--- config.mk ---
export PLATFORM = ihp-sg13g2
export DESIGN_NAME = user_ip_gpio_seq_flat
export DESIGN_NICKNAME = d
export VERILOG_FILES = /design/src/rtl/user_ip_gpio_seq_pkg.sv /design/src/rtl/apb4_if.sv /design/src/rtl/user_gpio_if.sv /design/src/rtl/user_ip_gpio_seq_presc.sv /design/src/rtl/user_ip_gpio_seq.sv /design/src/flat_wrapper.sv
export SDC_FILE = /design/constraint.sdc
export NUM_CORES = 1
export LEC_CHECK = 0
export ABC_AREA = 1
export BUFFER_PORTS_ARGS = -buffer_cell sg13g2_buf_2
export CORE_AREA = 18 18 290 293
export CTS_BUF_LIST = sg13g2_buf_4 sg13g2_buf_8
export DETAILED_ROUTE_END_ITERATION = 16
export DIE_AREA = 0 0 308 311
export HOLD_SLACK_MARGIN = 0.1
export PLACE_DENSITY = 0.7
export SLEW_MARGIN = 0
export SYNTH_ARGS = -nofsm -noshare
export SYNTH_HDL_FRONTEND = slang
export SYNTH_SLANG_ARGS = --single-unit
--- constraint.sdc ---
create_clock -name clk_i -period 2.35 [get_ports clk_i]
set_input_delay 0 -clock clk_i [delete_from_list [all_inputs] [get_ports clk_i]]
set_output_delay 0 -clock clk_i [all_outputs]
set_load 0.005 [all_outputs]
--- src/rtl/user_ip_gpio_seq_pkg.sv ---
// Shared types, register map and field widths for the GPIO pattern sequencer.
package user_ip_gpio_seq_pkg;

    localparam int USER_GPIO_NUM = 16;
    localparam int NUM_STEPS     = 8;
    localparam int STEP_IDX_W    = 3;
    localparam int DIV_W         = 8;
    localparam int DUR_W         = 16;
    localparam int PAT_W         = 16;
    localparam int PAT_LSB       = 16;

    localparam logic [7:0] OFF_ID    = 8'h00;
    localparam logic [7:0] OFF_CTRL  = 8'h04;
    localparam logic [7:0] OFF_DIV   = 8'h08;
    localparam logic [7:0] OFF_NSTEP = 8'h0C;
    localparam logic [7:0] OFF_IDLE  = 8'h10;
    localparam logic [7:0] OFF_STAT  = 8'h14;
    localparam logic [7:0] OFF_STEP0 = 8'h20;

    typedef enum logic [1:0] {
        ST_IDLE = 2'd0,
        ST_RUN  = 2'd1,
        ST_DONE = 2'd2
    } gpio_seq_state_e;

    // A programmed duration of 0 behaves like 1 tick.
    function automatic logic [DUR_W:0] dur_eff(input logic [DUR_W-1:0] dur);
        return (dur == '0) ? {{DUR_W{1'b0}}, 1'b1} : {1'b0, dur};
    endfunction

endpackage

--- src/rtl/apb4_if.sv ---
// APB4 bus bundle, 32-bit address and data.
interface apb4_if;
    logic [31:0] paddr;
    logic        psel;
    logic        penable;
    logic        pwrite;
    logic [31:0] pwdata;
    logic [3:0]  pstrb;
    logic [2:0]  pprot;
    logic [31:0] prdata;
    logic        pready;
    logic        pslverr;

    modport slave (
        input  paddr, psel, penable, pwrite, pwdata, pstrb, pprot,
        output prdata, pready, pslverr
    );
endinterface

--- src/rtl/user_gpio_if.sv ---
// User GPIO pad-control bundle for one user IP slot.
interface user_gpio_if;
    import user_ip_gpio_seq_pkg::*;

    logic [USER_GPIO_NUM-1:0] gpio_in;
    logic [USER_GPIO_NUM-1:0] gpio_out;
    logic [USER_GPIO_NUM-1:0] gpio_oe;
    logic [USER_GPIO_NUM-1:0] gpio_cs;
    logic [USER_GPIO_NUM-1:0] gpio_pu;
    logic [USER_GPIO_NUM-1:0] gpio_pd;

    modport dut (
        input  gpio_in,
        output gpio_out, gpio_oe, gpio_cs, gpio_pu, gpio_pd
    );
endinterface

--- src/rtl/user_ip_gpio_seq_presc.sv ---
// Tick prescaler: one tick every div+1 enabled cycles; the >= compare makes a
// lowered div take effect on the very next cycle.
module user_ip_gpio_seq_presc
    import user_ip_gpio_seq_pkg::*;
(
    input  logic             clk,
    input  logic             rst,
    input  logic             clear,
    input  logic             enable,
    input  logic [DIV_W-1:0] div,
    output logic             tick
);

    logic [DIV_W-1:0] presc_reg;

    assign tick = enable && (presc_reg >= div);

    always_ff @(posedge clk) begin
        if (rst || clear) begin
            presc_reg <= '0;
        end else if (enable) begin
            presc_reg <= tick ? '0 : presc_reg + DIV_W'(1);
        end
    end

endmodule

--- src/rtl/user_ip_gpio_seq.sv ---
// APB-programmed GPIO pattern sequencer: steps through up to 8 (pattern,
// duration) entries in one-shot or loop mode and drives them onto user GPIO.
module user_ip_gpio_seq
    import user_ip_gpio_seq_pkg::*;
#(
    parameter logic [7:0] ID = 8'd255
) (
    input logic      clk_i,
    input logic      rst_i,
    user_gpio_if.dut gpio,
    apb4_if.slave    apb
);

    logic [7:0]  addr;
    logic        wr_en;
    logic        rd_en;
    logic        ctrl_wr;
    logic        step_wr;
    logic        en_eff;
    logic        start_req;
    logic        stop_req;
    logic [31:0] rdata;

    logic                  en_reg;
    logic                  loop_reg;
    logic [DIV_W-1:0]      div_reg;
    logic [STEP_IDX_W-1:0] nstep_reg;
    logic [PAT_W-1:0]      idle_reg;
    logic [31:0]           step_tab [NUM_STEPS];
    logic [NUM_STEPS-1:0]  step_hit;

    gpio_seq_state_e          st_reg, st_next;
    logic [STEP_IDX_W-1:0]    step_reg, step_next;
    logic [DUR_W-1:0]         dur_cnt_reg, dur_cnt_next;
    logic                     done_flag_reg, done_flag_next;
    logic                     presc_clear;
    logic                     tick;
    logic [DUR_W-1:0]         cur_dur;
    logic [DUR_W:0]           dur_cnt_inc;
    logic [USER_GPIO_NUM-1:0] gpio_out_reg;

    assign addr      = apb.paddr[7:0];
    assign wr_en     = apb.psel & apb.penable & apb.pwrite;
    assign rd_en     = apb.psel & apb.penable & ~apb.pwrite;
    assign ctrl_wr   = wr_en && (addr == OFF_CTRL);
    assign step_wr   = wr_en && (addr[7:5] == OFF_STEP0[7:5]) && (addr[1:0] == 2'b00);
    // EN written in the same access already governs the transition.
    assign en_eff    = ctrl_wr ? apb.pwdata[0] : en_reg;
    assign start_req = ctrl_wr & apb.pwdata[2];
    assign stop_req  = ctrl_wr & apb.pwdata[3];

    for (genvar gi = 0; gi < NUM_STEPS; gi++) begin : g_step_hit
        assign step_hit[gi] = step_wr && (addr[4:2] == STEP_IDX_W'(gi));
    end

    always_ff @(posedge clk_i) begin
        if (rst_i) begin
            en_reg    <= 1'b0;
            loop_reg  <= 1'b0;
            div_reg   <= '0;
            nstep_reg <= '0;
            idle_reg  <= '0;
            for (int i = 0; i < NUM_STEPS; i++) begin
                step_tab[i] <= '0;
            end
        end else begin
            if (ctrl_wr) begin
                en_reg   <= apb.pwdata[0];
                loop_reg <= apb.pwdata[1];
            end
            if (wr_en && (addr == OFF_DIV))   div_reg   <= apb.pwdata[DIV_W-1:0];
            if (wr_en && (addr == OFF_NSTEP)) nstep_reg <= apb.pwdata[STEP_IDX_W-1:0];
            if (wr_en && (addr == OFF_IDLE))  idle_reg  <= apb.pwdata[PAT_W-1:0];
            for (int i = 0; i < NUM_STEPS; i++) begin
                if (step_hit[i]) step_tab[i] <= apb.pwdata;
            end
        end
    end

    user_ip_gpio_seq_presc u_presc (
        .clk    (clk_i),
        .rst    (rst_i),
        .clear  (presc_clear),
        .enable (st_reg == ST_RUN),
        .div    (div_reg),
        .tick   (tick)
    );

    assign cur_dur     = step_tab[step_reg][DUR_W-1:0];
    assign dur_cnt_inc = {1'b0, dur_cnt_reg} + {{DUR_W{1'b0}}, 1'b1};

    always_ff @(posedge clk_i) begin
        if (rst_i) begin
            st_reg        <= ST_IDLE;
            step_reg      <= '0;
            dur_cnt_reg   <= '0;
            done_flag_reg <= 1'b0;
        end else begin
            st_reg        <= st_next;
            step_reg      <= step_next;
            dur_cnt_reg   <= dur_cnt_next;
            done_flag_reg <= done_flag_next;
        end
    end

    always_comb begin
        st_next        = st_reg;
        step_next      = step_reg;
        dur_cnt_next   = dur_cnt_reg;
        done_flag_next = done_flag_reg;
        presc_clear    = 1'b0;
        case (st_reg)
            ST_IDLE: begin
                if (start_req && !stop_req && en_eff) begin
                    st_next        = ST_RUN;
                    step_next      = '0;
                    dur_cnt_next   = '0;
                    done_flag_next = 1'b0;
                    presc_clear    = 1'b1;
                end
            end
            ST_RUN, ST_DONE: begin
                if (stop_req || !en_eff) begin
                    st_next      = ST_IDLE;
                    step_next    = '0;
                    dur_cnt_next = '0;
                end else if (start_req) begin
                    st_next        = ST_RUN;
                    step_next      = '0;
                    dur_cnt_next   = '0;
                    done_flag_next = 1'b0;
                    presc_clear    = 1'b1;
                end else if ((st_reg == ST_RUN) && tick) begin
                    if (dur_cnt_inc >= dur_eff(cur_dur)) begin
                        dur_cnt_next = '0;
                        // >= so a NSTEP lowered below the current step still ends the pass.
                        if (step_reg >= nstep_reg) begin
                            step_next = '0;
                            if (!loop_reg) begin
                                st_next        = ST_DONE;
                                done_flag_next = 1'b1;
                            end
                        end else begin
                            step_next = step_reg + STEP_IDX_W'(1);
                        end
                    end else begin
                        dur_cnt_next = dur_cnt_inc[DUR_W-1:0];
                    end
                end
            end
            default: st_next = ST_IDLE;
        endcase
    end

    always_ff @(posedge clk_i) begin
        if (rst_i) begin
            gpio_out_reg <= '0;
        end else begin
            case (st_reg)
                ST_RUN:  gpio_out_reg <= step_tab[step_reg][PAT_LSB +: USER_GPIO_NUM];
                ST_DONE: gpio_out_reg <= step_tab[nstep_reg][PAT_LSB +: USER_GPIO_NUM];
                default: gpio_out_reg <= idle_reg[USER_GPIO_NUM-1:0];
            endcase
        end
    end

    always_comb begin
        rdata = '0;
        if (rd_en) begin
            case (addr)
                OFF_ID:    rdata = {24'd0, ID};
                OFF_CTRL:  rdata = {30'd0, loop_reg, en_reg};
                OFF_DIV:   rdata = {24'd0, div_reg};
                OFF_NSTEP: rdata = {29'd0, nstep_reg};
                OFF_IDLE:  rdata = {16'd0, idle_reg};
                OFF_STAT:  rdata = {26'd0, done_flag_reg, step_reg, st_reg};
                default: begin
                    if ((addr[7:5] == OFF_STEP0[7:5]) && (addr[1:0] == 2'b00)) begin
                        rdata = step_tab[addr[4:2]];
                    end
                end
            endcase
        end
    end

    assign apb.prdata  = rdata;
    assign apb.pready  = 1'b1;
    assign apb.pslverr = 1'b0;

    assign gpio.gpio_out = gpio_out_reg;
    assign gpio.gpio_oe  = '1;
    assign gpio.gpio_cs  = '1;
    assign gpio.gpio_pu  = '0;
    assign gpio.gpio_pd  = '0;

    logic unused_ok;
    assign unused_ok = ^{apb.paddr[31:8], apb.pstrb, apb.pprot, gpio.gpio_in};

endmodule

--- src/flat_wrapper.sv ---
// flat-port wrapper written by rule: the top's interface ports become plain ports
module user_ip_gpio_seq_flat import user_ip_gpio_seq_pkg::*;
#(
    parameter logic [7:0] ID = 8'd255
)
  (clk_i, rst_i, gpio_gpio_in, gpio_gpio_out, gpio_gpio_oe, gpio_gpio_cs, gpio_gpio_pu, gpio_gpio_pd, apb_paddr, apb_psel, apb_penable, apb_pwrite, apb_pwdata, apb_pstrb, apb_pprot, apb_prdata, apb_pready, apb_pslverr);
  user_gpio_if gpio_i ();
  apb4_if apb_i ();
  input logic clk_i;
  input logic rst_i;
  input wire logic [$bits(gpio_i.gpio_in)-1:0] gpio_gpio_in;
  output wire logic [$bits(gpio_i.gpio_out)-1:0] gpio_gpio_out;
  output wire logic [$bits(gpio_i.gpio_oe)-1:0] gpio_gpio_oe;
  output wire logic [$bits(gpio_i.gpio_cs)-1:0] gpio_gpio_cs;
  output wire logic [$bits(gpio_i.gpio_pu)-1:0] gpio_gpio_pu;
  output wire logic [$bits(gpio_i.gpio_pd)-1:0] gpio_gpio_pd;
  input wire logic [$bits(apb_i.paddr)-1:0] apb_paddr;
  input wire logic [$bits(apb_i.psel)-1:0] apb_psel;
  input wire logic [$bits(apb_i.penable)-1:0] apb_penable;
  input wire logic [$bits(apb_i.pwrite)-1:0] apb_pwrite;
  input wire logic [$bits(apb_i.pwdata)-1:0] apb_pwdata;
  input wire logic [$bits(apb_i.pstrb)-1:0] apb_pstrb;
  input wire logic [$bits(apb_i.pprot)-1:0] apb_pprot;
  output wire logic [$bits(apb_i.prdata)-1:0] apb_prdata;
  output wire logic [$bits(apb_i.pready)-1:0] apb_pready;
  output wire logic [$bits(apb_i.pslverr)-1:0] apb_pslverr;
  assign gpio_i.gpio_in = gpio_gpio_in;
  assign gpio_gpio_out = gpio_i.gpio_out;
  assign gpio_gpio_oe = gpio_i.gpio_oe;
  assign gpio_gpio_cs = gpio_i.gpio_cs;
  assign gpio_gpio_pu = gpio_i.gpio_pu;
  assign gpio_gpio_pd = gpio_i.gpio_pd;
  assign apb_i.paddr = apb_paddr;
  assign apb_i.psel = apb_psel;
  assign apb_i.penable = apb_penable;
  assign apb_i.pwrite = apb_pwrite;
  assign apb_i.pwdata = apb_pwdata;
  assign apb_i.pstrb = apb_pstrb;
  assign apb_i.pprot = apb_pprot;
  assign apb_prdata = apb_i.prdata;
  assign apb_pready = apb_i.pready;
  assign apb_pslverr = apb_i.pslverr;
  user_ip_gpio_seq #(.ID(ID)) u_core (.clk_i(clk_i), .rst_i(rst_i), .gpio(gpio_i), .apb(apb_i));
endmodule
--- ihp-sg13g2_excerpts/config.mk ---
# From ihp-sg13g2/config.mk (excerpt)
# A value set with ?= is a default, which the design's own settings replace.
export DONT_USE_CELLS += \
sg13g2_lgcp_1 \
sg13g2_sighold \
sg13g2_slgcp_1 \
sg13g2_dfrbp_2
export MIN_ROUTING_LAYER    ?= Metal2
export MAX_ROUTING_LAYER    ?= Metal5
--- ihp-sg13g2_excerpts/tech.lef ---
# From ihp-sg13g2/lef/sg13g2_tech.lef (excerpt)
LAYER Metal2
  TYPE ROUTING ;
  DIRECTION VERTICAL ;
  PITCH 0.48 ;
  WIDTH 0.20 ;
END Metal2
LAYER Metal3
  TYPE ROUTING ;
  DIRECTION HORIZONTAL ;
  PITCH 0.42 ;
  WIDTH 0.20 ;
END Metal3
LAYER Metal4
  TYPE ROUTING ;
  DIRECTION VERTICAL ;
  PITCH 0.48 ;
  WIDTH 0.20 ;
END Metal4
LAYER Metal5
  TYPE ROUTING ;
  DIRECTION HORIZONTAL ;
  PITCH 0.42 ;
  WIDTH 0.20 ;
END Metal5
# From ihp-sg13g2/lef/sg13g2_stdcell.lef (excerpt)
SITE CoreSite
  CLASS CORE ;
  SIZE 0.48 BY 3.78 ;
END CoreSite
--- ihp-sg13g2_excerpts/setRC.tcl ---
# From ihp-sg13g2/setRC.tcl (excerpt)
# Resistance in kohm and capacitance in pF, per um of wire. Final timing uses extracted values instead.
set_layer_rc -layer Metal2 -resistance 2.53519E-03 -capacitance 1.69121E-04
set_layer_rc -layer Metal3 -resistance 1.54329E-03 -capacitance 1.82832E-04
set_layer_rc -layer Metal4 -resistance 6.31424E-04 -capacitance 1.66454E-04
set_layer_rc -layer Metal5 -resistance 6.84051E-04 -capacitance 8.57431E-05
set_wire_rc -signal -resistance 2.07259E-03 -capacitance 1.73072E-04
set_wire_rc -clock -resistance 2.48603E-03 -capacitance 1.44812E-04
--- ihp-sg13g2_excerpts/cells.lib ---
/* Excerpt of the cell library that the flow read, with its values unchanged. Cells: for some kinds
   of gate, the type with the most instances after synthesis (run 1). Some cells of the worst setup
   path after synthesis (run 1) are included. Some of that path's arcs have their delay table, in
   full. The other tables are samples, cut to their first index points. Other cells, attributes and
   tables are omitted. */
/* ihp-sg13g2/lib/sg13g2_stdcell_typ_1p20V_25C.lib */
library (sg13g2_stdcell_typ_1p20V_25C) {
  delay_model : table_lookup;
  capacitive_load_unit (1,pf);
  leakage_power_unit : "1pW";
  time_unit : "1ns";
  voltage_unit : "1V";
  input_threshold_pct_fall : 50;
  input_threshold_pct_rise : 50;
  nom_temperature : 25;
  nom_voltage : 1.2;
  output_threshold_pct_fall : 50;
  output_threshold_pct_rise : 50;
  slew_lower_threshold_pct_fall : 20;
  slew_lower_threshold_pct_rise : 20;
  slew_upper_threshold_pct_fall : 80;
  slew_upper_threshold_pct_rise : 80;
  operating_conditions (sg13g2_stdcell_typ_1p20V_25C) {
    process : 1;
    temperature : 25;
    voltage : 1.2;
  }
  power_lut_template (POWER_7x7ds1) {
    variable_1 : input_transition_time;
    variable_2 : total_output_net_capacitance;
  }
  lu_table_template (TIMING_DELAY_7x7ds1) {
    variable_1 : input_net_transition;
    variable_2 : total_output_net_capacitance;
  }
  power_lut_template (passive_POWER_7x1ds1) {
    variable_1 : input_transition_time;
  }
  cell (sg13g2_buf_8) {
    area : 23.5872;
    pin (X) {
      direction : "output";
      function : "A";
      timing () {
        related_pin : "A";
        timing_sense : positive_unate;
        timing_type : combinational;
        cell_fall (TIMING_DELAY_7x7ds1) {
          index_1 ("0.0186, 0.0966, 0.174, 0.3294, 0.6408, 1.263, 2.5074");
          index_2 ("0.001, 0.1872, 0.312, 0.5184, 0.864, 1.44, 2.4");
          values ( \
            "0.0630408, 0.128584, 0.164302, 0.222447, 0.319423, 0.480942, 0.749679", \
            "0.100198, 0.166951, 0.202729, 0.260967, 0.357986, 0.519298, 0.787991", \
            "0.124937, 0.193854, 0.229647, 0.287936, 0.384826, 0.546217, 0.814808", \
            "0.160674, 0.234479, 0.270332, 0.328381, 0.425315, 0.58644, 0.855168", \
            "0.209615, 0.292884, 0.329405, 0.386781, 0.483137, 0.643491, 0.912004", \
            "0.270826, 0.368124, 0.405768, 0.465241, 0.5607, 0.720198, 0.98756", \
            "0.347584, 0.465706, 0.509064, 0.569767, 0.666411, 0.82741, 1.09411" \
          );
        }
      }
    }
    pin (A) {
      direction : "input";
      capacitance : 0.00856578;
    }
  }
  cell (sg13g2_dfrbpq_1) {
    area : 48.9888;
    cell_leakage_power : 510.516;
    pin (Q) {
      direction : "output";
      function : "IQ";
      timing () {
        related_pin : "CLK";
        timing_sense : non_unate;
        timing_type : rising_edge;
        cell_rise (TIMING_DELAY_7x7ds1) {
          index_1 ("0.0186, 0.0966, 0.174, 0.3294, 0.6408, 1.263, 2.5074");
          index_2 ("0.001, 0.0234, 0.039, 0.0648, 0.108, 0.18, 0.3");
          values ( \
            "0.156312, 0.221556, 0.264872, 0.336742, 0.456284, 0.655461, 0.98727", \
            "0.193883, 0.259702, 0.303134, 0.374646, 0.494267, 0.693571, 1.02603", \
            "0.219552, 0.28525, 0.328671, 0.400172, 0.519756, 0.718981, 1.05283", \
            "0.258003, 0.323679, 0.367198, 0.438686, 0.558207, 0.75734, 1.0894", \
            "0.313349, 0.378983, 0.422406, 0.494019, 0.613563, 0.812697, 1.14462", \
            "0.389671, 0.455303, 0.498808, 0.570266, 0.689911, 0.889149, 1.22102", \
            "0.492522, 0.55849, 0.601935, 0.673454, 0.793027, 0.992345, 1.32417" \
          );
        }
      }
    }
    pin (CLK) {
      direction : "input";
      capacitance : 0.00276968;
      internal_power () {
        rise_power (passive_POWER_7x1ds1) {
          index_1 ("0.0186, 0.0966");
          values ( \
            "0.0110468, 0.0106605" \
          );
        }
      }
    }
    pin (D) {
      direction : "input";
      capacitance : 0.00141962;
    }
    pin (RESET_B) {
      direction : "input";
      capacitance : 0.00508666;
    }
    ff (IQ,IQN) {
      clear : "RESET_B'";
      clocked_on : "CLK";
      next_state : "D";
    }
  }
  cell (sg13g2_nand2_1) {
    area : 7.2576;
    cell_leakage_power : 81.2456;
    pin (Y) {
      direction : "output";
      function : "!(A*B)";
    }
    pin (A) {
      direction : "input";
      capacitance : 0.00288593;
    }
    pin (B) {
      direction : "input";
      capacitance : 0.00297812;
    }
  }
  cell (sg13g2_nand3_1) {
    area : 9.072;
    pin (Y) {
      direction : "output";
      function : "!(A*B*C)";
      timing () {
        related_pin : "A";
        timing_sense : negative_unate;
        timing_type : combinational;
        cell_fall (TIMING_DELAY_7x7ds1) {
          index_1 ("0.0186, 0.0966, 0.174, 0.3294, 0.6408, 1.263, 2.5074");
          index_2 ("0.001, 0.0234, 0.039, 0.0648, 0.108, 0.18, 0.3");
          values ( \
            "0.0439296, 0.180243, 0.273306, 0.426913, 0.684112, 1.11264, 1.82685", \
            "0.0694206, 0.217081, 0.310674, 0.464647, 0.722055, 1.15111, 1.86538", \
            "0.0856332, 0.252329, 0.347774, 0.502035, 0.759518, 1.18809, 1.90242", \
            "0.108146, 0.311207, 0.416124, 0.575859, 0.834069, 1.2623, 1.97746", \
            "0.140848, 0.401689, 0.527262, 0.708536, 0.98259, 1.41476, 2.12781", \
            "0.187646, 0.531913, 0.692326, 0.915855, 1.23504, 1.70455, 2.43509", \
            "0.254861, 0.712685, 0.926169, 1.21319, 1.61689, 2.17871, 2.99382" \
          );
        }
      }
    }
    pin (A) {
      direction : "input";
      capacitance : 0.00287977;
    }
    pin (B) {
      direction : "input";
      capacitance : 0.00300949;
    }
    pin (C) {
      direction : "input";
      capacitance : 0.00297917;
    }
  }
  cell (sg13g2_o21ai_1) {
    area : 9.072;
    cell_leakage_power : 126.64;
    pin (Y) {
      direction : "output";
      function : "!((A1+A2)*B1)";
      internal_power () {
        related_pin : "B1";
        rise_power (POWER_7x7ds1) {
          index_1 ("0.0186, 0.0966, 0.174");
          index_2 ("0.001, 0.0234");
          values ( \
            "0.00172614, 0.00224959", \
            "0.00156982, 0.00200902", \
            "0.00172095, 0.00186158" \
          );
        }
      }
    }
    pin (A1) {
      direction : "input";
      capacitance : 0.00337155;
    }
    pin (A2) {
      direction : "input";
      capacitance : 0.0033406;
    }
    pin (B1) {
      direction : "input";
      capacitance : 0.00320963;
    }
  }
}
* Yosys cells after proc, flatten, opt, wreduce, memory -nomap -nowiden
Memories as Yosys holds them, arrays and structs flattened. A register that Yosys moved wholly into a read port is not among the register bits. Index checks and enable logic that the tools add are counted.
Word-level totals: register bits 75, RAM bits 256, output and inout bits 114, logic and storage cells 169, memories 1
Memories:
- u_core.step_tab | words 8, width 32, read ports 3, clocked after memory_dff 2, wr ports 8, line user_ip_gpio_seq.sv:29 | logic [31:0] step_tab [NUM_STEPS];
Cells by class: $add $sub $neg 3, magnitude comparators 3, equality and inequality tests 25, mux-type cells 78, bitwise logic cells 14, reduce and logical (&&, ||, !) cells 34
Operators by type and width (count):
- $mux 32 | 10
- $pmux 32 s6 | 1
- $mux 16 | 6
- $pmux 16 s2 | 2
- $mux 1 | 37
- $mux 3 | 10
- $logic_and 1x1->1 | 19
- $add 16x1->17 const B | 1
- $ge 17x17->1 | 1
- $eq 8x4->1 const B | 2
- $eq 8x5->1 const B | 2
- $logic_not 16->1 | 1
- $mux 2 | 7
- $eq 3x3->1 const B | 4
- $ne 4x1->1 const B | 3
- $ne 3x1->1 const B | 3
- $add 8x1->8 const B | 1
- $eq 8x3->1 const B | 1
- $ge 8x8->1 | 1
- $logic_not 8->1 | 1
- $mux 8 | 1
- $or 1x1->1 | 8
- $reduce_and 7->1 | 1
- $eq 3x1->1 const B | 2
- other kinds (23) | 32

* Depth between registers and ports, before layout
Gate-level depths: netlist (run 1).
depth after elaboration 11, gate-level depth with buffers 34, mapped depth without buffers 31

* Modules after synthesis
Synthesis (run 1) repeated with hierarchy kept, for this count alone.
Unflattened totals: cell total of the unflattened synthesis 2763, area, all modules 36824.3 µm²
Modules (own cells, without submodules):
- user_ip_gpio_seq | instances 1, cells an instance 2687, area an instance 35848.2 µm²
- user_ip_gpio_seq_presc | instances 1, cells an instance 76, area an instance 976.1 µm²

* Worst setup path before layout (run 1)
Ideal clock, no wire load.
path type register to register, start register u_core.dur_cnt_reg[0], end register with a tool-made name, arrival time 2.006 ns, setup slack 0.218 ns, stages on the path, launching flop included 28, path buffers 2, cell sequence dfrbpq_1 > buf_8 > nand2_2 > nor3_2 > nand2_2 > nor2_2 > inv_2 > nor2_2 > inv_2 > nor3_2 > nand2_2 > nor2b_2 > nand2_2 > nor2b_2 > nand2_2 > nor2b_2 > or2_2 > nand2_2 > nand2_2 > nand3_1 > nor4_2 > nand2_2 > nand2_2 > nor2_2 > buf_8 > nor2_2 > nand2_2 > a21oi_2
RTL lines:
- start: declaration | line user_ip_gpio_seq.sv:34 | logic [DUR_W-1:0] dur_cnt_reg, dur_cnt_next;
- start signal: assignment | line user_ip_gpio_seq.sv:101 | dur_cnt_reg <= dur_cnt_next;

* Worst setup path in the final report (run 1)
start register u_core.dur_cnt_reg[2], end register u_core.step_reg[1]
Between the ends: cells in the longest elaborated chain, start to end 4
RTL lines:
- $add 16x1->17 | line user_ip_gpio_seq.sv:90 | assign dur_cnt_inc = {1'b0, dur_cnt_reg} + {{DUR_W{1'b0}}, 1'b1};
- $ge 17x17->1 | line user_ip_gpio_seq.sv:134 | if (dur_cnt_inc >= dur_eff(cur_dur)) begin
- $ne 4x1->1 (no line)
- $reduce_and 4->1 (no line)
- end signal: assignment | line user_ip_gpio_seq.sv:100 | step_reg <= step_next;
- end: declaration | line user_ip_gpio_seq.sv:33 | logic [STEP_IDX_W-1:0] step_reg, step_next;
No other way between the ends. A chain may end at the register's enable or synchronous reset.

* Use of the excerpt's cells after synthesis (run 1)
Instances and area:
- nand2_1 | count 479, area of all instances 3476.4 µm²
- o21ai_1 | count 439, area of all instances 3982.6 µm²
- dfrbpq_1 | count 337, area of all instances 16509.2 µm²
- nand3_1 | count 268, area of all instances 2431.3 µm²
- buf_8 | count 9, area of all instances 212.3 µm²
- types not in the excerpt (30) | count 1208, area of all instances 9927.4 µm²
- total | count 2740, area of all instances 36539.2 µm²

* Worst setup path after synthesis (run 1), arc by arc
Ideal clock, no wire load.
Launch: path type register to register, clock arrival at the launching flip-flop 0.0000 ns
Arc by arc:
- dfrbpq_1 | timing arc CLK->Q, transitions rise->rise, slew at the input 0.0000 ns, fanout 1, output load 0.0087 pF, cell delay 0.1698 ns, output arrival 0.1698 ns
- buf_8 | timing arc A->X, transitions rise->rise, slew at the input 0.0467 ns, fanout 4, output load 0.0204 pF, cell delay 0.0772 ns, output arrival 0.2469 ns
- nand2_2 | timing arc A->Y, transitions rise->fall, slew at the input 0.0250 ns, fanout 3, output load 0.0133 pF, cell delay 0.0570 ns, output arrival 0.3039 ns
- nor3_2 | timing arc C->Y, transitions fall->rise, slew at the input 0.0554 ns, fanout 2, output load 0.0109 pF, cell delay 0.1027 ns, output arrival 0.4066 ns
- nand2_2 | timing arc A->Y, transitions rise->fall, slew at the input 0.1084 ns, fanout 2, output load 0.0105 pF, cell delay 0.0764 ns, output arrival 0.4830 ns
- nor2_2 | timing arc B->Y, transitions fall->rise, slew at the input 0.0582 ns, fanout 2, output load 0.0109 pF, cell delay 0.0746 ns, output arrival 0.5577 ns
- inv_2 | timing arc A->Y, transitions rise->fall, slew at the input 0.0685 ns, fanout 1, output load 0.0055 pF, cell delay 0.0352 ns, output arrival 0.5929 ns
- nor2_2 | timing arc B->Y, transitions fall->rise, slew at the input 0.0233 ns, fanout 2, output load 0.0109 pF, cell delay 0.0628 ns, output arrival 0.6556 ns
- inv_2 | timing arc A->Y, transitions rise->fall, slew at the input 0.0642 ns, fanout 2, output load 0.0082 pF, cell delay 0.0385 ns, output arrival 0.6941 ns
- nor3_2 | timing arc C->Y, transitions fall->rise, slew at the input 0.0266 ns, fanout 2, output load 0.0109 pF, cell delay 0.0936 ns, output arrival 0.7877 ns
- nand2_2 | timing arc A->Y, transitions rise->fall, slew at the input 0.1056 ns, fanout 2, output load 0.0106 pF, cell delay 0.0760 ns, output arrival 0.8637 ns
- nor2b_2 | timing arc A->Y, transitions fall->rise, slew at the input 0.0580 ns, fanout 2, output load 0.0109 pF, cell delay 0.0722 ns, output arrival 0.9359 ns
- [... 4 more ...]
- or2_2 | timing arc B->X, transitions rise->rise, slew at the input 0.0566 ns, fanout 2, output load 0.0088 pF, cell delay 0.0941 ns, output arrival 1.2914 ns
- nand2_2 | timing arc A->Y, transitions rise->fall, slew at the input 0.0335 ns, fanout 2, output load 0.0077 pF, cell delay 0.0470 ns, output arrival 1.3385 ns
- nand2_2 | timing arc A->Y, transitions fall->rise, slew at the input 0.0379 ns, fanout 1, output load 0.0029 pF, cell delay 0.0280 ns, output arrival 1.3665 ns
- nand3_1 | timing arc A->Y, transitions rise->fall, slew at the input 0.0311 ns, fanout 2, output load 0.0082 pF, cell delay 0.0924 ns, output arrival 1.4589 ns
- nor4_2 | timing arc D->Y, transitions fall->rise, slew at the input 0.0927 ns, fanout 1, output load 0.0060 pF, cell delay 0.1155 ns, output arrival 1.5744 ns
- nand2_2 | timing arc B->Y, transitions rise->fall, slew at the input 0.1186 ns, fanout 1, output load 0.0055 pF, cell delay 0.0728 ns, output arrival 1.6471 ns
- nand2_2 | timing arc A->Y, transitions fall->rise, slew at the input 0.0398 ns, fanout 4, output load 0.0151 pF, cell delay 0.0479 ns, output arrival 1.6950 ns
- nor2_2 | timing arc B->Y, transitions rise->fall, slew at the input 0.0452 ns, fanout 1, output load 0.0084 pF, cell delay 0.0378 ns, output arrival 1.7328 ns
- buf_8 | timing arc A->X, transitions fall->fall, slew at the input 0.0298 ns, fanout 7, output load 0.0281 pF, cell delay 0.0780 ns, output arrival 1.8108 ns
- nor2_2 | timing arc B->Y, transitions fall->rise, slew at the input 0.0264 ns, fanout 3, output load 0.0143 pF, cell delay 0.0746 ns, output arrival 1.8853 ns
- nand2_2 | timing arc A->Y, transitions rise->fall, slew at the input 0.0777 ns, fanout 1, output load 0.0060 pF, cell delay 0.0563 ns, output arrival 1.9416 ns
- a21oi_2 | timing arc A2->Y, transitions fall->rise, slew at the input 0.0411 ns, fanout 2, output load 0.0028 pF, cell delay 0.0644 ns, output arrival 2.0060 ns
At the end point: arrival time 2.0060 ns, data required time 2.2236 ns, setup slack 0.2177 ns

==> impl_metrics.toml, run 1 <==
[run_status]
status = "finished, violations left"
violations = "setup timing"

[drt]
dr_total_vias = 21470
wl_mm = 102.6
first_pass_iters = 5
wire_per_inst_um = 30.20
drt_iter0_markers = 1863
ant_nets = 0
drc = 0
via_per_inst = 6.323

[worst_setup_path]
cp_max_fo = 3
endpoint = "u_core.step_reg[1]"
crit_start = "u_core.dur_cnt_reg[2]"
timing.rr.end = "u_core.step_reg[1]"
startpoint_type = "flop"
critPathArrivalTime_ns = 2.63
r2r_slack_ns = -0.1
rr_startpoint = "u_core.dur_cnt_reg[2]"
ff2ff_path_depth = 29
worstSetupPathType = "flop to flop"
critPathMostFrequentCell = "buf_1"
cp_slowest_stage_delay_ns = 0.20
cp_slowest_cell = "dfrbpq_2"
endpoint_kind = "flop"
required_ns = 2.54

[final_layout]
largest_reg_flops = 256
drive_above_1_share_pct = 9.013
area_growth_pct = 18.19
regMostFlops = "u_core.step_tab"
nets = 3481
multi_input_area_um2 = 16200
nFillCells = 4141
fin_cells = 3396
seqCellArea_um2 = 16520

[timing]
max_freq_ghz = 0.4089
post-route-min-period_ns = 2.445
rsz0062_at_grt = "yes"
max_slew_margin_pct = 70.65
setup_violations = 20
setup_tns_ns = -0.9802
hold_viol = 0
worst_slack_ns = -0.09532
whs_ns = 0.1799
fanout_violations = 0
clock_skew_ns = 0.01308
min_period_over_period_pct = 104.1
worstMarginPinSlew_ns = 0.7360
slew_violations = 0

[place]
numPortBuffers = 92
dpl.hpwl_mm = 80.53
dp_slack_ns = -0.04465
dp_cells = 3261
gp_congestion = 0.5703

[global_routing]
grt_overflow = 0
grt_pass1_vias = 20280
antenna_found_initial = 0
use_metal3_pct = 21.95
grt_max_degree = 9
busiest_layer = "Metal2"
grt_pass1_wl_mm = 150.9
gr-usage-metal2_pct = 31.97
grtUsagemetal4_pct = 1.204
gr-usage-all-layers_pct = 13.54

[clock_tree]
clk_latency_ns = 0.32
cts.sinks = 337
ctsRootBufferMaster = "buf_8"
cts.clk_slew.worst_paths_ns = 0.03
cts_made_buffers = 52
cts_tree = "built"
ctsLongestPathBuffers = 3
ctsHtreeMaxLevel = 3

[worst_hold_path]
min_path_type = "input port to flop"

[pwr]
ir_drop_mv = 6.126
p_per_area_nw_per_um2 = 287.6
power_mw = 12.42
leakage_nw = 2107

[synthesis]
netlist_area_um2 = 36540
synth_seq_area_share_pct = 45.18
synth-main-ff-cell = "dfrbpq_1"
ys_ff_latch = 337
synth.distinct_cells = 35
synth_top_area_cell = "dfrbpq_1"
yosys-top-cells-count = "nand2_1, o21ai_1, dfrbpq_1"
avgSynthCellArea_um2 = 13.34
synthCells = 2740
ys_warn_count = 1
synth_area_leaders = "dfrbpq_1, o21ai_1, nand2_1"
yosysMostFrequentCell = "nand2_1"
synth_top_area_share_pct = 45.18

[die]
coreArea_um2 = 73940
num_rows = 72
chipWidth_um = 308
nWellTaps = 0
die_area_um2 = 95790
fp.dieH_um = 311
io_pins = 206
initial_core_util_pct = 49.42

[flow_run]
max_cap_viol_count = 0
## critical path, delay by kind of cell, from the launching register on
kind                      cells  cell delay (ns)
and+or+nand+nor              13             0.76
DFF                           1             0.20
xor gates and xnor gates      1             0.11
buffers and inverters        12             0.94
AOI/OAI and AO/OA             3             0.30
## cell type report
class,count,area share [%]
Multi-Input combinational cell,1821,37.50
Antenna cell,1,0.01260
Tie cell,403,6.772
Inverter,273,3.495
Clock buffer,57,3.113
Clock inverter,3,0.05461
Timing Repair Buffer,501,10.81
Sequential cell,337,38.25
## placed cells by master, fill, tap and decap left out, drive strengths merged, types with 6 or more instances in the layout
cell	n
tiehi	370
nand2b	47
nor2b	9
nand4	10
nor2	97
inv	276
xor2	6
nand3	268
a22oi	75
a221oi	29
buf	525
o21ai	439
dlygate4sd3	33
nand2	495
xnor2	13
a21oi	298
nor3	16
dfrbpq	337
tielo	33
## metrics by stage
stage,util [%],instance area [um2]
after floorplan,-,39450
after global placement,54.83,40540
after detailed placement,54.83,40540
after CTS,57.59,42580
after global routing,58.40,43180
final,58.41,43190
## how the worst min path moves through the flow
| stage | start | to | slack (ns) | cells past startpoint |
|---|---|---|---|---|
| after floorplan | apb_pwdata[16] | u_core.step_tab[6][16] | 0.10 | 2 |
| after global placement | apb_pwdata[26] | u_core.step_tab[6][26] | 0.19 | 3 |
| after detailed placement | apb_pwdata[25] | u_core.step_tab[7][25] | 0.19 | 3 |
| after CTS | apb_psel | u_core.loop_reg | 0.15 | 5 |
| after global routing | apb_psel | u_core.loop_reg | 0.18 | 5 |
| final | apb_psel | u_core.loop_reg | 0.18 | 5 |
## kinds of logic (layout without fill, tap and decap cells)
family,Yosys count,after routing,synth area share [%]
buffers and inverters,580,834,10.86
AO/OA/AOI/OAI,845,845,21.85
other,2,404,0.03973
XOR/XNOR,19,19,0.7548
flip-flops,337,337,45.18
AND/OR/NAND/NOR,957,957,21.32
## layer usage
layer | share of wire [%] | wire length (um) | up-vias
Metal1 | - | - | 10270
Metal2 | 46 | 47000 | 9814
Metal3 | 45 | 45690 | 1344
Metal4 | 9.3 | 9561 | 47
Metal5 | 0.31 | 313 | -
## timing repair
item	4_1_cts	5_1_grt
pin swaps	9	32
hold buffers	33	0
setup buffers	13	28
gates resized for setup	14	71
endpoints found under the hold margin	265	0
setup endpoints to repair	21	25
## power breakdown
group,internal (mW),switching (mW)
sequential,7.90,0.0587
clock,1.79,1.52
combinational,0.305,0.840
total,10.0,2.42
No activity file was read; power rests on OpenSTA's default activity.
==> run 2, diff against run 1 <==
--- a/config.mk
+++ b/config.mk
@@ -5,14 +5,13 @@
 export SDC_FILE = /design/constraint.sdc
 export NUM_CORES = 1
 export LEC_CHECK = 0
-export ABC_AREA = 1
-export BUFFER_PORTS_ARGS = -buffer_cell sg13g2_buf_2
-export CORE_AREA = 18 18 290 293
+export CORE_AREA = 18 18 297 300
 export CTS_BUF_LIST = sg13g2_buf_4 sg13g2_buf_8
 export DETAILED_ROUTE_END_ITERATION = 16
-export DIE_AREA = 0 0 308 311
+export DIE_AREA = 0 0 315 318
+export DONT_BUFFER_PORTS = 1
 export HOLD_SLACK_MARGIN = 0.1
-export PLACE_DENSITY = 0.7
+export PLACE_DENSITY = 0.67
 export SLEW_MARGIN = 0
 export SYNTH_ARGS = -nofsm -noshare
 export SYNTH_HDL_FRONTEND = slang
==> run 2 against run 1 <==
Net effect: area after synthesis grew 5.4%; largest cell class is now multi-input gates; register-to-register slack better by 0.21 ns; fmax is 9.3% higher; count of clock-buffer cells in the layout is the same; power fell by 5.2%; first-iteration DRC count decreased by 40%; critical endpoint is now u_core.dur_cnt_reg[5]; clock skew rose by 0.0015 ns; critical path type unchanged; the flow now finishes without violations; final cell count shrank 19%; wire length fell by 13%; highest routed layer unchanged.
==> impl_metrics.toml, run 2 <==
[run_status]
status = "finished clean"

[die]
io_pins = 206
nWellTaps = 0
coreArea_um2 = 77870
chipWidth_um = 315
initial_core_util_pct = 49.48
num_rows = 74
die_area_um2 = 100200
fp.dieH_um = 318

[synthesis]
synth_top_area_share_pct = 42.85
synthCells = 2328
synth_top_area_cell = "dfrbpq_1"
ys_warn_count = 1
synth_seq_area_share_pct = 42.85
ys_ff_latch = 337
synth_area_leaders = "dfrbpq_1, mux4_1, nand2_1"
synth.distinct_cells = 42
avgSynthCellArea_um2 = 16.55
netlist_area_um2 = 38530
yosysMostFrequentCell = "nand2_1"
yosys-top-cells-count = "nand2_1, dfrbpq_1, o21ai_1"
synth-main-ff-cell = "dfrbpq_1"

[final_layout]
largest_reg_flops = 256
layout_common_cells = "nand2_1, tiehi, dfrbpq_1"
n_antenna_cell = 0
nets = 2850
mostFrequentLayoutCell = "nand2_1"
drive_above_1_share_pct = 4.886
fin_area_um2 = 42860
final_core_util_pct = 55.04
area_growth_pct = 11.24
regMostFlops = "u_core.step_tab"

[pwr]
p_per_area_nw_per_um2 = 274.8
switchingPower_mw = 1.904
power_frac_seq_pct = 67.2
clkPwrFrac_pct = 28.4
ir_drop_mv = 7.328
share_comb_of_total_power_pct = 4.5
p_int_mw = 9.871
p_sw_share_pct = 16.17
leakage_nw = 2371

[worst_setup_path]
critPathArrivalTime_ns = 2.44
startpoint_type = "flop"
endpoint_kind = "flop"
required_ns = 2.56
cp_max_fo = 8
worstSetupPathType = "flop to flop"

[clock_tree]
cts.clk_slew.worst_paths_ns = 0.04
ctsHtreeMaxLevel = 3
cts_made_buffers = 52
cts_tree = "built"
ctsRootBufferMaster = "buf_8"
ctsLongestPathBuffers = 3
cts.sinks = 337
clk_latency_ns = 0.32

[global_routing]
antenna_found_initial = 3
gr-usage-all-layers_pct = 11.38
grt_overflow = 0
grt_pass1_wl_mm = 132.6
grt_pass1_vias = 17480
grt_max_degree = 79

[place]
placed_cell_area_um2 = 40500
numPortBuffers = 0
gp_congestion = 0.5123
dpl.hpwl_mm = 67.89

[timing]
slew_violations = 0
hold_viol = 0
whs_ns = 0.1101
max_freq_ghz = 0.4468
clock_skew_ns = 0.01454
setup_tns_ns = 0
setup_violations = 0
min_period_over_period_pct = 95.24
worstMarginPinSlew_ns = 0.5733
fanout_violations = 0
post-route-min-period_ns = 2.238
max_slew_margin_pct = 77.14

[drt]
wl_mm = 89.63
drt_iter0_markers = 1121
dr_wl_metal4_mm = 3.556
wirelength_metal2_mm = 44.34
via_per_inst = 6.440
ant_nets = 0
wl_metal3_mm = 41.57
drc = 0
wire_per_inst_um = 32.44
first_pass_iters = 5
dr_total_vias = 17790

[flow_run]
max_cap_viol_count = 0

[worst_hold_path]
min_path_type = "input port to flop"
==> run 2: changes by cell type after synthesis, sizes merged, moves of 23 or more <==
cell   delta
nand3   -224
a21oi   -183
inv     -175
o21ai   -164
mux4    +153
mux2     +44
nor2b    +26
buf      +25
nor3     +23
==> run 2: routing by layer <==
metal	up-vias	global-route usage (%)	part of all wire, %
Metal3	603	19.04	46
Metal4	19	0.2689	4.0
Metal5	-	0	0.19
Metal2	8272	26.90	49
Metal1	8900	-	-
==> run 2: cell type report <==
cell class	instances	area, um2
clock buffers	57	1344
clock inverters	2	23.59
fillers	4261	35010
inverters	98	535.2
multi-input cells	1559	18640
flip-flops and latches	337	16510
tie cells	403	2925
repair buffers	307	2887
==> run 2: final timing paths <==
kind	start	to	slack, ns	cells past startpoint
min	apb_paddr[2]	u_core.step_tab[1][3]	0.11	4
max	flop	u_core.dur_cnt_reg[5]	0.11	15
max reg2reg	flop	u_core.dur_cnt_reg[5]	0.11	15
min reg2reg	u_core.step_tab[7][8]	u_core.step_tab[7][8]	0.30	2
==> run 2: logic make-up (layout without fill, tap and decap cells) <==
family | Yosys count | count (layout) | share of synthesized area (%)
other | 2 | 403 | 0.03767
xor gates and xnor gates | 12 | 12 | 0.4521
buffers and inverters | 430 | 464 | 8.915
AOI/OAI and AO/OA | 518 | 518 | 13.04
muxes | 197 | 197 | 17.20
DFF | 337 | 337 | 42.85
and+or+nand+nor | 832 | 832 | 17.51
==> run 2: through the flow <==
stage               worst slack [ns]  std cells  total power, mW
global route                -0.01418       2763            12.04
floorplan                     0.3769       2729            8.399
finish                        0.1119       2763            11.78
detailed placement           0.06539       2635            8.397
global placement             0.09154       2635            8.387
CTS                          0.03342       2739            11.75
==> run 2: worst max-delay path: stages (launching register included) <==
cell and delay (ns):
dfrbpq_1 0.21, buf_8 0.11, buf_4 0.13, buf_8 0.10, mux4_1 0.22, mux2_2 0.20, buf_1 0.11, and2_1 0.08
o21ai_1 0.10, and4_1 0.19, a22oi_1 0.09, a22oi_1 0.15, buf_8 0.12, buf_2 0.11, o21ai_1 0.07, a21o_1 0.13
==> run 2: timing repair <==
action,4_1_cts,5_1_grt
hold buffers,45,0
setup endpoints to repair,0,22
setup buffers,0,7
resized for setup,0,23
hold endpoints to repair,323,0
==> run 2: power groups by stage <==
stage | combinational (mW) | clock (mW) | sequential, mW
after floorplan | 0.432 | 0 | 7.97
after global placement | 0.400 | 0 | 7.99
after detailed placement | 0.406 | 0 | 7.99
after CTS | 0.506 | 3.34 | 7.91
after global routing | 0.583 | 3.54 | 7.91
final | 0.526 | 3.34 | 7.91
==> run 3, diff against run 2 <==
--- a/config.mk
+++ b/config.mk
@@ -5,10 +5,11 @@
 export SDC_FILE = /design/constraint.sdc
 export NUM_CORES = 1
 export LEC_CHECK = 0
-export CORE_AREA = 18 18 297 300
+export CAP_MARGIN = 15
+export CORE_AREA = 25 25 304 307
 export CTS_BUF_LIST = sg13g2_buf_4 sg13g2_buf_8
 export DETAILED_ROUTE_END_ITERATION = 16
-export DIE_AREA = 0 0 315 318
+export DIE_AREA = 0 0 329 332
 export DONT_BUFFER_PORTS = 1
 export HOLD_SLACK_MARGIN = 0.1
 export PLACE_DENSITY = 0.67
==> run 3 against run 2 <==
Net effect: the run now ends with hold timing unresolved; first-iteration DRC count up 5.7%; power down 0.22%; register-to-register slack about the same; final area down 0.35%; worst hold slack worse by 0.12 ns; wire length up 0.67%; largest cell class unchanged.
==> impl_metrics.toml, run 3 (synthesis results as in run 2) <==
[run_status]
status = "finished, violations left"
violations = "hold timing"

[worst_setup_path]
cp_max_fo = 4
required_ns = 2.54
ff2ff_path_depth = 14
critPathArrivalTime_ns = 2.43
startpoint_type = "flop"
endpoint_kind = "flop"
worstSetupPathType = "flop to flop"

[timing]
setup_tns_ns = 0
setup_violations = 0
slew_violations = 0
min_period_over_period_pct = 95.33
post-route-min-period_ns = 2.240
worstMarginPinSlew_ns = 0.7896
max_freq_ghz = 0.4464
hold_viol = 1
whs_ns = -0.009389
clock_skew_ns = 0.01534
max_slew_margin_pct = 68.51
fanout_violations = 0
rsz0062_at_grt = "no"

[pwr]
p_sw_share_pct = 15.98
share_comb_of_total_power_pct = 4.5
p_per_area_nw_per_um2 = 275.1
power_mw = 11.75
p_int_mw = 9.871
leakage_nw = 2376
power_frac_seq_pct = 67.3
switchingPower_mw = 1.878
clkPwrFrac_pct = 28.2
ir_drop_mv = 9.226

[flow_run]
max_cap_viol_count = 0

[global_routing]
busiest_layer = "Metal2"
grt_pass1_vias = 17410
antenna_found_initial = 2
use_metal3_pct = 17.37
grt_pass1_wl_mm = 133.1
grtUsagemetal4_pct = 0.4664
grt_overflow = 0
grt_max_degree = 79
gr-usage-all-layers_pct = 10.50
gr-usage-metal2_pct = 24.88

[drt]
wl_mm = 90.23
wire_per_inst_um = 32.69
ant_nets = 0
via_per_inst = 6.483
drt_iter0_markers = 1185
dr_total_vias = 17890
drc = 0
first_pass_iters = 5

[die]
fp.dieH_um = 332
die_area_um2 = 109200
nWellTaps = 0
initial_core_util_pct = 49.48
num_rows = 74
chipWidth_um = 329
coreArea_um2 = 77870
io_pins = 206

[clock_tree]
clk_latency_ns = 0.32
cts_made_buffers = 52
cts.clk_slew.worst_paths_ns = 0.04
cts_tree = "built"
ctsRootBufferMaster = "buf_8"
cts.sinks = 337
ctsLongestPathBuffers = 3
ctsHtreeMaxLevel = 3

[worst_hold_path]
min_path_type = "input port to flop"
holdPathStages = 3

[final_layout]
mostFrequentLayoutCell = "nand2_1"
largest_reg_flops = 256
final_core_util_pct = 54.85
area_growth_pct = 10.84
drive_above_1_share_pct = 4.531
layout_common_cells = "nand2_1, tiehi, dfrbpq_1"
regMostFlops = "u_core.step_tab"
nets = 2845
seqCellArea_um2 = 16510
multi_input_area_um2 = 18580
nFillCells = 4247

[place]
gp_congestion = 0.5307
numPortBuffers = 0
dpl.hpwl_mm = 68.62
==> run 3: cell count changes in the layout (fill, tap and decap cells not counted), sizes merged <==
| cell | previous run | this run |
|---|---|---|
| buf | 319 | 323 |
| dlygate4sd3 | 45 | 36 |
| antennanp | 0 | 1 |
| inv | 100 | 101 |
==> run 3: final cells by class <==
class	count	share of cell area, %
Inverter	98	1.253
Sequential cell	337	38.66
Clock buffer	57	3.148
Tie cell	403	6.848
Timing Repair Buffer	302	6.521
Clock inverter	3	0.05523
Antenna cell	1	0.01274
Multi-Input combinational cell	1559	43.50
==> run 3: routing by layer <==
metal	wire, um	share of wire (%)
Metal5	105	0.12
Metal4	4112	4.6
Metal2	44550	49
Metal3	41470	46
==> run 3: final timing paths <==
kind | startpoint | end | slack (ns)
worst max-delay path | flop | flop | 0.11
worst min-delay path | apb_paddr[2] | u_core.step_tab[2][1] | -0.009
worst max register to register | flop | flop | 0.11
worst min register to register | u_core.step_tab[7][8] | u_core.step_tab[7][8] | 0.30
==> run 3: power by group through the flow <==
stage / Clock (mW) / Combinational [mW] / Sequential [mW]
CTS: 3.34 / 0.503 / 7.91
global placement: 0 / 0.408 / 7.99
detailed placement: 0 / 0.413 / 7.99
global route: 3.54 / 0.584 / 7.91
floorplan: 0 / 0.432 / 7.97
finish: 3.32 / 0.524 / 7.91
==> run 3: critical path: stages, from the launching register on <==
cell	delay, ns
dfrbpq_2	0.23
buf_2	0.10
buf_2	0.10
mux2_1	0.17
nor3_1	0.16
or4_1	0.18
nor2_1	0.06
a221oi_1	0.18
and4_1	0.21
a22oi_1	0.09
a221oi_1	0.25
buf_2	0.15
buf_1	0.08
nand2b_1	0.07
a21oi_1	0.08
==> run 3: per-stage QoR <==
step                instance area (um2)  worst slack (ns)  instances
floorplan                         41440            0.3769       2729
global placement                  40490           0.09260       2636
detailed placement                40490           0.07243       2636
CTS                               42450           0.05000       2732
global route                      42710          0.001309       2760
finish                            42710            0.1098       2760
==> run 3: repair_timing <==
action,4_1_cts,5_1_grt
setup endpoints to repair,0,16
setup buffers,0,8
hold buffers,36,0
hold endpoints to repair,323,0
resized for setup,0,16
